## src/rtl/alu_seq_ctrl.sv

```systemverilog
// alu_seq_ctrl: multi-cycle sequencer for the Mini-SRC ALU and its Y/Z/HI/LO
// registers. Accepts one R-format request and steps the datapath strobes
// through load-A, execute, and write-back. All outputs are registered and
// decoded from the next state, so they line up with the state register.
//
// state | meaning
// ------+-----------------------------------------------------------------
// IDLE  | waiting for start; all strobes low
// LDA   | ra onto the bus, load Y
// EXEC  | rb onto the bus, ALU opcode driven; Z loads on the last cycle
// WLO   | Z_LO onto the bus; write rc, or LO for mul/div
// WHI   | Z_HI onto the bus, load HI (mul/div only)
// FIN   | one-cycle done pulse; illegal flagged for undefined opcodes
module alu_seq_ctrl #(
  parameter int WAIT_MULDIV = 2
) (
  input  logic       clock,
  input  logic       clear_n,
  input  logic       start,
  input  logic [4:0] opcode,
  input  logic [3:0] ra,
  input  logic [3:0] rb,
  input  logic [3:0] rc,
  output logic       busy,
  output logic       done,
  output logic       illegal,
  output logic [3:0] rf_rd_sel,
  output logic       rf_out,
  output logic       y_in,
  output logic [4:0] alu_opcode,
  output logic       incpc,
  output logic       z_in,
  output logic       z_lo_out,
  output logic       z_hi_out,
  output logic       rf_in,
  output logic [3:0] rf_wr_sel,
  output logic       lo_in,
  output logic       hi_in
);

  typedef enum logic [2:0] {
    S_IDLE, S_LDA, S_EXEC, S_WLO, S_WHI, S_FIN
  } state_t;

  localparam logic [2:0] WAIT_CNT = 3'(WAIT_MULDIV);

  state_t     state, state_d;
  logic [2:0] cnt, cnt_d;
  logic [4:0] op_q, op_d;
  logic [3:0] ra_q, ra_d, rb_q, rb_d, rc_q, rc_d;
  logic       ill_q, ill_d;

  function automatic logic is_muldiv(input logic [4:0] op);
    return (op == 5'b01111) || (op == 5'b10000);
  endfunction

  function automatic logic is_unary(input logic [4:0] op);
    return (op == 5'b10001) || (op == 5'b10010);
  endfunction

  function automatic logic is_binary(input logic [4:0] op);
    return ((op >= 5'b00011) && (op <= 5'b01011)) || is_muldiv(op);
  endfunction

  // IncPC is never used by this sequencer.
  assign incpc = 1'b0;

  // Next-state, counter and request-latch logic.
  always_comb begin
    state_d = state;
    cnt_d   = cnt;
    op_d    = op_q;
    ra_d    = ra_q;
    rb_d    = rb_q;
    rc_d    = rc_q;
    ill_d   = ill_q;
    case (state)
      S_IDLE: begin
        if (start) begin
          op_d  = opcode;
          ra_d  = ra;
          rb_d  = rb;
          rc_d  = rc;
          ill_d = 1'b0;
          cnt_d = 3'd0;
          if (is_binary(opcode)) begin
            state_d = S_LDA;
          end else if (is_unary(opcode)) begin
            state_d = S_EXEC;
          end else begin
            state_d = S_FIN;
            ill_d   = 1'b1;
          end
        end
      end
      S_LDA: begin
        state_d = S_EXEC;
        cnt_d   = is_muldiv(op_q) ? WAIT_CNT : 3'd0;
      end
      S_EXEC: begin
        if (cnt == 3'd0) state_d = S_WLO;
        else             cnt_d   = cnt - 3'd1;
      end
      S_WLO:   state_d = is_muldiv(op_q) ? S_WHI : S_FIN;
      S_WHI:   state_d = S_FIN;
      S_FIN: begin
        state_d = S_IDLE;
        ill_d   = 1'b0;
      end
      default: state_d = S_IDLE;
    endcase
  end

  // State register plus outputs decoded from the next state.
  always_ff @(posedge clock or negedge clear_n) begin
    if (!clear_n) begin
      state      <= S_IDLE;
      cnt        <= 3'd0;
      op_q       <= 5'd0;
      ra_q       <= 4'd0;
      rb_q       <= 4'd0;
      rc_q       <= 4'd0;
      ill_q      <= 1'b0;
      busy       <= 1'b0;
      done       <= 1'b0;
      illegal    <= 1'b0;
      rf_rd_sel  <= 4'd0;
      rf_out     <= 1'b0;
      y_in       <= 1'b0;
      alu_opcode <= 5'd0;
      z_in       <= 1'b0;
      z_lo_out   <= 1'b0;
      z_hi_out   <= 1'b0;
      rf_in      <= 1'b0;
      rf_wr_sel  <= 4'd0;
      lo_in      <= 1'b0;
      hi_in      <= 1'b0;
    end else begin
      state      <= state_d;
      cnt        <= cnt_d;
      op_q       <= op_d;
      ra_q       <= ra_d;
      rb_q       <= rb_d;
      rc_q       <= rc_d;
      ill_q      <= ill_d;
      busy       <= (state_d != S_IDLE);
      done       <= (state_d == S_FIN);
      illegal    <= (state_d == S_FIN) && ill_d;
      rf_rd_sel  <= (state_d == S_LDA)  ? ra_d :
                    (state_d == S_EXEC) ? rb_d : 4'd0;
      rf_out     <= (state_d == S_LDA) || (state_d == S_EXEC);
      y_in       <= (state_d == S_LDA);
      alu_opcode <= (state_d == S_EXEC) ? op_d : 5'd0;
      z_in       <= (state_d == S_EXEC) && (cnt_d == 3'd0);
      z_lo_out   <= (state_d == S_WLO);
      z_hi_out   <= (state_d == S_WHI);
      rf_in      <= (state_d == S_WLO) && !is_muldiv(op_d);
      rf_wr_sel  <= ((state_d == S_WLO) && !is_muldiv(op_d)) ? rc_d : 4'd0;
      lo_in      <= (state_d == S_WLO) && is_muldiv(op_d);
      hi_in      <= (state_d == S_WHI);
    end
  end

endmodule

```

## config.mk

```make
export PLATFORM = asap7
export DESIGN_NAME = alu_seq_ctrl
export DESIGN_NICKNAME = d
export VERILOG_FILES = /design/src/rtl/alu_seq_ctrl.sv
export SDC_FILE = /design/constraint.sdc
export NUM_CORES = 1
export LEC_CHECK = 0
export BUFFER_PORTS_ARGS = -buffer_cell BUFx2_ASAP7_75t_R
export CAP_MARGIN = 20
export CORE_MARGIN = 1
export CORE_UTILIZATION = 42
export CORNER = WC
export DETAILED_ROUTE_END_ITERATION = 10
export GPL_TIMING_DRIVEN = 0
export HOLD_SLACK_MARGIN = 5.0
export PLACE_DENSITY_LB_ADDON = 0.1
export RECOVER_POWER = 50
export SLEW_MARGIN = 20
export SYNTH_ARGS = -nofsm -noshare
export SYNTH_HDL_FRONTEND = slang
export SYNTH_SLANG_ARGS = --single-unit
```

## constraint.sdc

```tcl
# times in ps, capacitances in fF
create_clock -name clock -period 1050 [get_ports clock]
set_clock_uncertainty 15 [all_clocks]
set_input_delay 52.5 -clock clock [delete_from_list [all_inputs] [get_ports clock]]
set_output_delay 52.5 -clock clock [all_outputs]
set_load 1 [all_outputs]
```

; ---- Yosys cells after proc, flatten, opt, wreduce, memory -nomap -nowiden
; Index checks and enable logic that the tools add are counted.
[totals]
output_inout_bits = 25
elab_cells = 83
reg_bits = 47
in_bits = 20
[op_classes]
n_addsub = 1
n_reduce_logical = 16
n_eq_ne = 18
mux = 26
n_lt_le_gt_ge = 2
[op_table]
columns = operator, count
row1 = 2-to-1 mux 4 bit, 9
row2 = "equality test 5 bit, second input constant", 5
row3 = 2-to-1 mux 3 bit, 6
row4 = "equality test 5 x 4 -> 1 bit, second input constant", 3
row5 = 2-to-1 mux 5 bit, 3
row6 = one-hot mux 3 bit (5 select lines), 1
row7 = "equality test 3 x 2 -> 1 bit, second input constant", 4
row8 = "equality test 3 bit, second input constant", 4
row9 = logical NOT 3 bit, 3
row10 = one-hot mux 3 bit (3 select lines), 1
row11 = "equality test 3 x 1 -> 1 bit, second input constant", 2
row12 = logical OR 1 bit, 6
row13 = "greater-or-equal comparator 5 x 2 -> 1 bit, second input constant", 1
row14 = "less-or-equal comparator 5 x 4 -> 1 bit, second input constant", 1
row15 = logical AND 1 bit, 5
row16 = 2-to-1 mux 1 bit, 4
row17 = nonzero test 3 bit, 1
row18 = "subtractor 3 x 1 -> 3 bit, second input constant", 1
row19 = 2-to-1 mux 2 bit, 1
row20 = one-hot mux 1 bit (2 select lines), 1
row21 = logical NOT 1 bit, 1

; ---- Depth between registers and ports, before layout
; Gate-level depths: netlist (run 1).
[depth]
depth_word = 9
mapped_depth = 8
depth_no_buf = 6

; ---- Worst setup path before layout (run 1)
; OpenSTA, ideal clock, no wires.
[synth_path]
kind = reg-to-reg
start = register state[0]
end = register rf_wr_sel[0]
stages_incl_launch_ff = 8
required_ps = 999.4
slack_ps = 595.1
arrival_ps = 404.3
setup_time_ps = 35.6
n_path_buf = 2
synth_period_minus_slack_ps = 454.9
path_cell_list = DFFASRHQNx1 NAND2x2 OR3x1 BUFx6f BUFx3 OA221x2 NAND3x2 AND3x1
[synth_via]
elab_chain_len = 7
word_cells_on_any_way = 17
classes_between = eq/ne (7) / mux (6) / reduce/logical (4)
[synth_lines]
columns = item, line
row1 = start: declaration, 47  ; state_t state, state_d;
row2 = start signal: assignment, 139  ; state <= state_d;
row3 = logical NOT 3 bit, 77  ; case (state)
row4 = 2-to-1 mux 5 bit, 77
row5 = equality test 5 x 4 -> 1 bit / equality test 5 bit (equally long branches), 54  ; return (op == 5'b01111) || (op == 5'b10000);
row6 = logical OR 1 bit, 54
row7 = logical NOT 1 bit, 158  ; rf_wr_sel <= ((state_d == S_WLO) && !is_muldiv(op_d)) ? rc_d : 4'd0;
row8 = logical AND 1 bit, 158
row9 = 2-to-1 mux 4 bit *, 158
row10 = end signal: assignment, 158
row11 = end: declaration, 36  ; output logic [3:0] rf_wr_sel,
; Every way passes the cells marked *; elsewhere a longest branch is shown, timed or not.

; ---- Worst setup path after layout (run 1)
[layout_path]
start = register state[1]
end = register lo_in
[layout_via]
elab_chain_len = 5
word_cells_on_any_way = 14
classes_between = eq/ne (7) / mux (4) / reduce/logical (3)
[layout_lines]
columns = item, line
row1 = "parallel branches: the longest is 4 deep, another holds one-hot mux 3 bit (5 select lines)", n/a
row2 = logical AND 1 bit *, 159  ; lo_in <= (state_d == S_WLO) && is_muldiv(op_d);
row3 = end signal: assignment, 159
row4 = end: declaration, 37  ; output logic lo_in,
; Mark *: on every way between the ends.

==> results of run 1 <==
logic make-up after synthesis:
logic type / count (synthesis) / share of synthesized area
AND/OR/NAND/NOR: 80 / 0.234
XOR/XNOR: 3 / 0.0140
flip-flops: 47 / 0.518
AO/OA/AOI/OAI: 38 / 0.123
other: 2 / 0.00255
buffers and inverters: 66 / 0.109
state kept, by name, indices dropped and copies added (netlist names):
name        count
alu_opcode      5
busy            1
cnt             3
done            1
hi_in           1
ill_q           1
illegal         1
lo_in           1
op_q            5
ra_q            4
rb_q            4
rc_q            4
rf_in           1
rf_out          1
rf_rd_sel       4
rf_wr_sel       4
state           3
y_in            1
z_in            1
z_lo_out        1
cells in the mapped netlist:
cell / instances
XOR2x2: 2
BUFx2: 13
OR3x1: 3
NAND2x2: 1
NOR2x1: 6
AO21x1: 5
AND2x2: 13
NAND2x1: 10
DFFASRHQNx1: 47
INVx1: 47
BUFx6f: 4
OAI21x1: 1
BUFx3: 1
AND5x2: 1
AND4x2: 3
AOI21x1: 1
AOI22x1: 1
AO221x2: 1
AND5x1: 1
XNOR2x2: 1
OR5x1: 3
OR2x2: 13
OR4x1: 3
TIEHIx1: 1
TIELOx1: 1
OA221x2: 1
NAND3x1: 3
AOI211x1: 1
NOR2x2: 1
INVx2: 1
OA21x2: 22
AO32x1: 5
NAND3x2: 1
AND3x1: 15
AND4x1: 3
power breakdown:
group | switching [mW] | leakage [nW] | internal, mW | total (mW)
Clock | 0.0121 | 12.3 | 0.00955 | 0.0217
Sequential | 0.00657 | 107 | 0.0631 | 0.0698
Combinational | 0.0560 | 295 | 0.0598 | 0.116
Total | 0.0747 | 414 | 0.132 | 0.208
metal layers:
| metal | share of wire | track usage | up-vias |
|---|---|---|---|
| M5 | 0.049 | 0.0232 | 0 |
| M6 | 0 | 0 | 0 |
| M7 | 0 | 0 | - |
| M3 | 0.48 | 0.130 | 116 |
| M1 | - | - | 945 |
| M4 | 0.067 | 0.0197 | 33 |
| M2 | 0.40 | 0.147 | 1308 |
cell type report:
| cell class | count | area, um2 | share of cell area |
|---|---|---|---|
| flip-flops and latches | 47 | 17.8 | 0.403 |
| multi-input cells | 121 | 12.7 | 0.288 |
| tie cells | 48 | 2.10 | 0.0475 |
| well taps | 66 | 1.92 | 0.0435 |
| clock buffers | 8 | 0.787 | 0.0178 |
| inverters | 48 | 2.11 | 0.0478 |
| plain buffers | 18 | 1.62 | 0.0366 |
| repair buffers | 70 | 5.10 | 0.115 |
metrics by stage:
step / std cells / setup slack [ps]
after floorplan: 282 / 595
final: 426 / 551
after CTS: 416 / 550
after detailed placement: 391 / 561
after global routing: 426 / 535
after global placement: 391 / 562
critical path, stage by stage, from the launching register on:
cell	delay [ps]
DFFASRHQNx1	99
BUFx6f	37
AND4x2	76
BUFx6f	44
NOR2x1	22
OR2x2	40
OR5x1	103
AOI211x1	28
how the worst min path moves through the flow:
| stage | end | cells after the start | slack [ps] | startpoint |
|---|---|---|---|---|
| floorplan | alu_opcode[0] | 0 | 9 | clear_n |
| global placement | rb_q[1] | 2 | 80 | rb[1] |
| detailed placement | rb_q[1] | 2 | 80 | rb[1] |
| CTS | rc_q[0] | 3 | 6 | rc[0] |
| global route | op_q[3] | 3 | 14 | opcode[3] |
| finish | state[2] | 4 | 20 | opcode[4] |
repair_timing:
| action | CTS | global route |
|---|---|---|
| endpoints found under the hold margin | 59 | 10 |
| setup endpoints to repair | 0 | 0 |
| hold buffers | 17 | 10 |
==> results.toml, run 1 <==
[power]
leakagePower_nw = 414
power.density_mw_per_mm2 = 4700
report.power.total_mw = 0.208
irDropWorstVdd_mv = 1.05

[sta]
worst_hold_slack_ps = 20.1
final.period_utilization = 0.475
fin_crit_ps = 499
rsz0062_at_grt = "no"
fmax_mhz = 2000
fin_setup_tns_ps = 0
slew-limit-headroom = 0.0578
slew_viol_final = 0
hold_viol = 0
tightest_slew_ps = 301
setup_viol = 0

[synth]
yosys.cell_types.count = 35
syn_area_um2 = 34.4
ys_ff_latch = 47
yosys_warnings = 1
synthCells = 236
ys_seq_area_frac = 0.518
synth_top_area_share = 0.518
synth_top_area_cell = "DFFASRHQNx1"
syn_area_per_cell_um2 = 0.146
yosys-top-cells-area = "DFFASRHQNx1, OA21x2, INVx1"

[clocking]
clock_tree.buffer_depth = 2
numCtsBuffers = 5
htree_levels = 2
clock-root-buffer = "BUFx2"
cts_tree = "built"
cts.repair.resized = 0
clk_latency_ps = 81
clk_pin_slew_ps = 61
cts.sink_count = 47
cts_setup_buffers = 0

[die]
fp.dieW_um = 11.0
ios = 45
initial_utilization = 0.428
die_area_um2 = 122
fp.coreArea_um2 = 80.4
rows = 33
dieHeight_um = 11.0

[setup_path]
cp-startpoint = "state[1]"
required_ps = 1086
arrival_ps = 535
worstReg2RegEnd = "lo_in"
endpoint = "lo_in"
reg2reg_from = "state[1]"
path_class = "register to register"
cp-start-kind = "register"
cp-end-kind = "register"
worstPathMaxFanout = 10
timing.reg2reg.setup_slack_ps = 551
reg2reg_depth = 7

[drt]
first_pass_iters = 3
viasPerCell = 5.64
routed_wl_um = 628
m2_length_um = 252
wl_per_cell_um = 1.47
drt_iter0_drc = 30
dr_wl_m3_um = 302
detail-route-antenna-nets = 0
drc = 0
m4_length_um = 42
vias = 2402

[place]
place_congestion = 0.545
dpl.hpwl_um = 456
port-buffer-count = 43
postPlaceCellArea_um2 = 41.5

[global_route]
grt_remaining_overflow = 0
grt_pass1_vias = 2348
grt_pass1_wl_mm = 1.03
grt_max_degree = 48
track_usage = 0.0653

[layout]
antennaDiodeCount = 0
final_area_um2 = 44.2
final_common_cell = "BUFx2"
area_delta_synth_final_pct = 28.6
layout-drive-gt1-share = 0.436
most-common-layout-cells = "BUFx2, INVx1, DFFASRHQNx1, TIEHIx1, OA21x2"
num-nets-final = 379
num-fill-cells = 482
postLayoutCoreUtil = 0.550

[job]
cap_viol_max_count = 0

[hold_path]
hp-class = "primary input to register"

[outcome]
status = "completed"
No activity file was read; power rests on OpenSTA's default activity.
==> run 2, diff against run 1 <==
--- a/config.mk
+++ b/config.mk
@@ -5,6 +5,7 @@
 export SDC_FILE = /design/constraint.sdc
 export NUM_CORES = 1
 export LEC_CHECK = 0
+export ABC_AREA = 1
 export BUFFER_PORTS_ARGS = -buffer_cell BUFx2_ASAP7_75t_R
 export CAP_MARGIN = 20
 export CORE_MARGIN = 1
==> constraint.sdc (replaced) <==
# times in ps, capacitances in fF
create_clock -name clock -period 450 [get_ports clock]
set_clock_uncertainty 15 [all_clocks]
set_input_delay 22.5 -clock clock [delete_from_list [all_inputs] [get_ports clock]]
set_output_delay 22.5 -clock clock [all_outputs]
set_load 1 [all_outputs]
==> run 2 against run 1 <==
  * Combinational power grew to 2.8 times the previous value
  * Utilization grew 3.3 points
  * Via count grew 9.0%
  * Clock power grew 120%
  * Sequential power grew 120%
  * Register-to-register slack lost 540 ps
  * Total power grew to 2.5 times the previous value
  * Worst setup slack lost 540 ps
  * Worst hold slack lost 6.5 ps
  * First-iteration DRC count grew 3.3%
==> results.toml, run 2 <==
[hold_path]
hold_path.startpoint = "opcode[3]"
hp-class = "primary input to register"
whs_endpoint = "alu_opcode[3]"
hold_path_depth = 5

[layout]
num-nets-final = 449
most-common-layout-cells = "BUFx2, INVx1, DFFASRHQNx1, TIEHIx1, NOR2x1"
final_common_cell = "BUFx2"
top_regs = "alu_opcode x5, op_q x5"
layout-drive-gt1-share = 0.373
final_area_um2 = 49.4
area_delta_synth_final_pct = 36.5
postLayoutCoreUtil = 0.583
antennaDiodeCount = 0

[setup_path]
arrival_ps = 507
reg2reg_from = "state[0]"
worstReg2RegEnd = "rf_wr_sel[3]"
cp-start-kind = "register"
worstPathMaxFanout = 5
required_ps = 516
cp-startpoint = "state[0]"
reg2reg_depth = 10
timing.reg2reg.setup_slack_ps = 9
path_class = "register to register"
cp-end-kind = "register"

[power]
irDropWorstVdd_mv = 2.90
leakagePower_nw = 470
power.density_mw_per_mm2 = 10700
report.power.total_mw = 0.528

[clocking]
clk_latency_ps = 84
numCtsBuffers = 5
clk_pin_slew_ps = 68
clock-root-buffer = "BUFx2"
clock_tree.buffer_depth = 2
cts.sink_count = 47
htree_levels = 2
cts_tree = "built"

[place]
dpl.hpwl_um = 463
pre_cts_ws_ps = -39.2
place_congestion = 0.519
port-buffer-count = 43
postPlaceCellArea_um2 = 43.4

[sta]
rsz0062_at_grt = "yes"
slew_viol_final = 0
tightest_slew_ps = 311
final.period_utilization = 0.980
setup_viol = 0
worst_slack_ps = 9.12
fmax_mhz = 2270
fin_crit_ps = 441
slew-limit-headroom = 0.0292
hold_viol = 0
fin_setup_tns_ps = 0

[die]
dieHeight_um = 11.3
fp.coreArea_um2 = 84.8
die_area_um2 = 127
initial_utilization = 0.427
fp.dieW_um = 11.3
rows = 34
ios = 45

[drt]
first_pass_iters = 2
dr.max_layer_used = "M5"
drt_iter0_drc = 31
detail-route-antenna-nets = 0
viasPerCell = 5.27
wl_per_cell_um = 1.30
m2_length_um = 242
drc = 0
dr_wl_m3_um = 319
routed_wl_um = 644
m4_length_um = 52
vias = 2618

[synth]
ys.flop_type = "DFFASRHQNx1"
yosys_warnings = 1
yosys.cell_types.count = 25
ys_ff_latch = 47
synthCells = 267
synth_common_cells = "INVx1, DFFASRHQNx1, NOR2x1, OAI21x1, NAND2x1"
synth_top_area_share = 0.493
yosys-top-cells-area = "DFFASRHQNx1, OAI21x1, INVx1"
yosysMostFrequentCell = "INVx1"
syn_area_per_cell_um2 = 0.135
synthArstFlopShare = 1.00
ys_seq_area_frac = 0.493
synth_top_area_cell = "DFFASRHQNx1"
syn_area_um2 = 36.2

[outcome]
status = "completed"

[global_route]
grt_pass1_wl_mm = 1.08
grt_max_degree = 48
grt_remaining_overflow = 0
grt_pass1_vias = 2502
track_usage = 0.0668

[job]
cap_viol_max_count = 0
## run 2: what timing repair did
item	CTS	global route
hold endpoints to repair	75	2
setup buffers	16	6
hold buffers	41	2
setup endpoints to repair	22	15
pin swaps	9	9
cloned	1	0
## run 2: cells by family (layout without fill, tap and decap cells)
| logic type | Yosys count | after routing | synth area share |
|---|---|---|---|
| buffers and inverters | 84 | 200 | 0.123 |
| flip-flops | 47 | 47 | 0.493 |
| other | 2 | 48 | 0.00242 |
| AND/OR/NAND/NOR | 72 | 72 | 0.194 |
| XOR/XNOR | 2 | 2 | 0.00887 |
| AO/OA/AOI/OAI | 60 | 60 | 0.179 |
## run 2: power breakdown
group	total (mW)	switching (mW)	leakage, nW	internal, mW
registers	0.155	0.0170	100	0.138
logic	0.324	0.179	359	0.145
clock network	0.0484	0.0308	10.7	0.0176
## run 2: critical path, stage by stage, from the launching register on
cell	delay, ps
DFFASRHQNx1	120
NAND2x2	48
INVx4	20
NAND2x2	25
BUFx6f	33
BUFx6f	24
OAI21x1	17
NOR2x1	24
AOI21x1	27
OAI21x1	53
NOR2x1	29
## run 2: stage by stage
stage / instances / hold WS, ps
after floorplan: 313 / -20.7
after global placement: 424 / 56.6
after detailed placement: 424 / 57.0
after CTS: 489 / 7.14
after global routing: 497 / 11.0
final: 497 / 13.6
## run 2: worst max path at each step
stage / slack (ps) / endpoint
after global placement: -34 / rf_rd_sel[0]
after CTS: 0.4 / illegal
after detailed placement: -39 / rf_rd_sel[0]
final: 9 / rf_wr_sel[3]
after floorplan: 4 / rf_out
after global routing: -11 / rf_in
## run 2: layer usage
layer  track usage  vias up
M2           0.142     1401
M4          0.0216       33
M3           0.139      123
M5          0.0241        0
M1               -     1061
M7               0        -
M6               0        0
## run 2: final cells by class
class	count	area [um2]
Sequential cell	47	17.8
Timing Repair Buffer	109	8.30
Clock buffer	6	0.569
Fill cell	516	35.4
Clock inverter	1	0.102
Tie cell	48	2.10
Inverter	72	3.28
Tap cell	68	1.98
Buffer	12	1.25
Multi-Input combinational cell	134	14.0
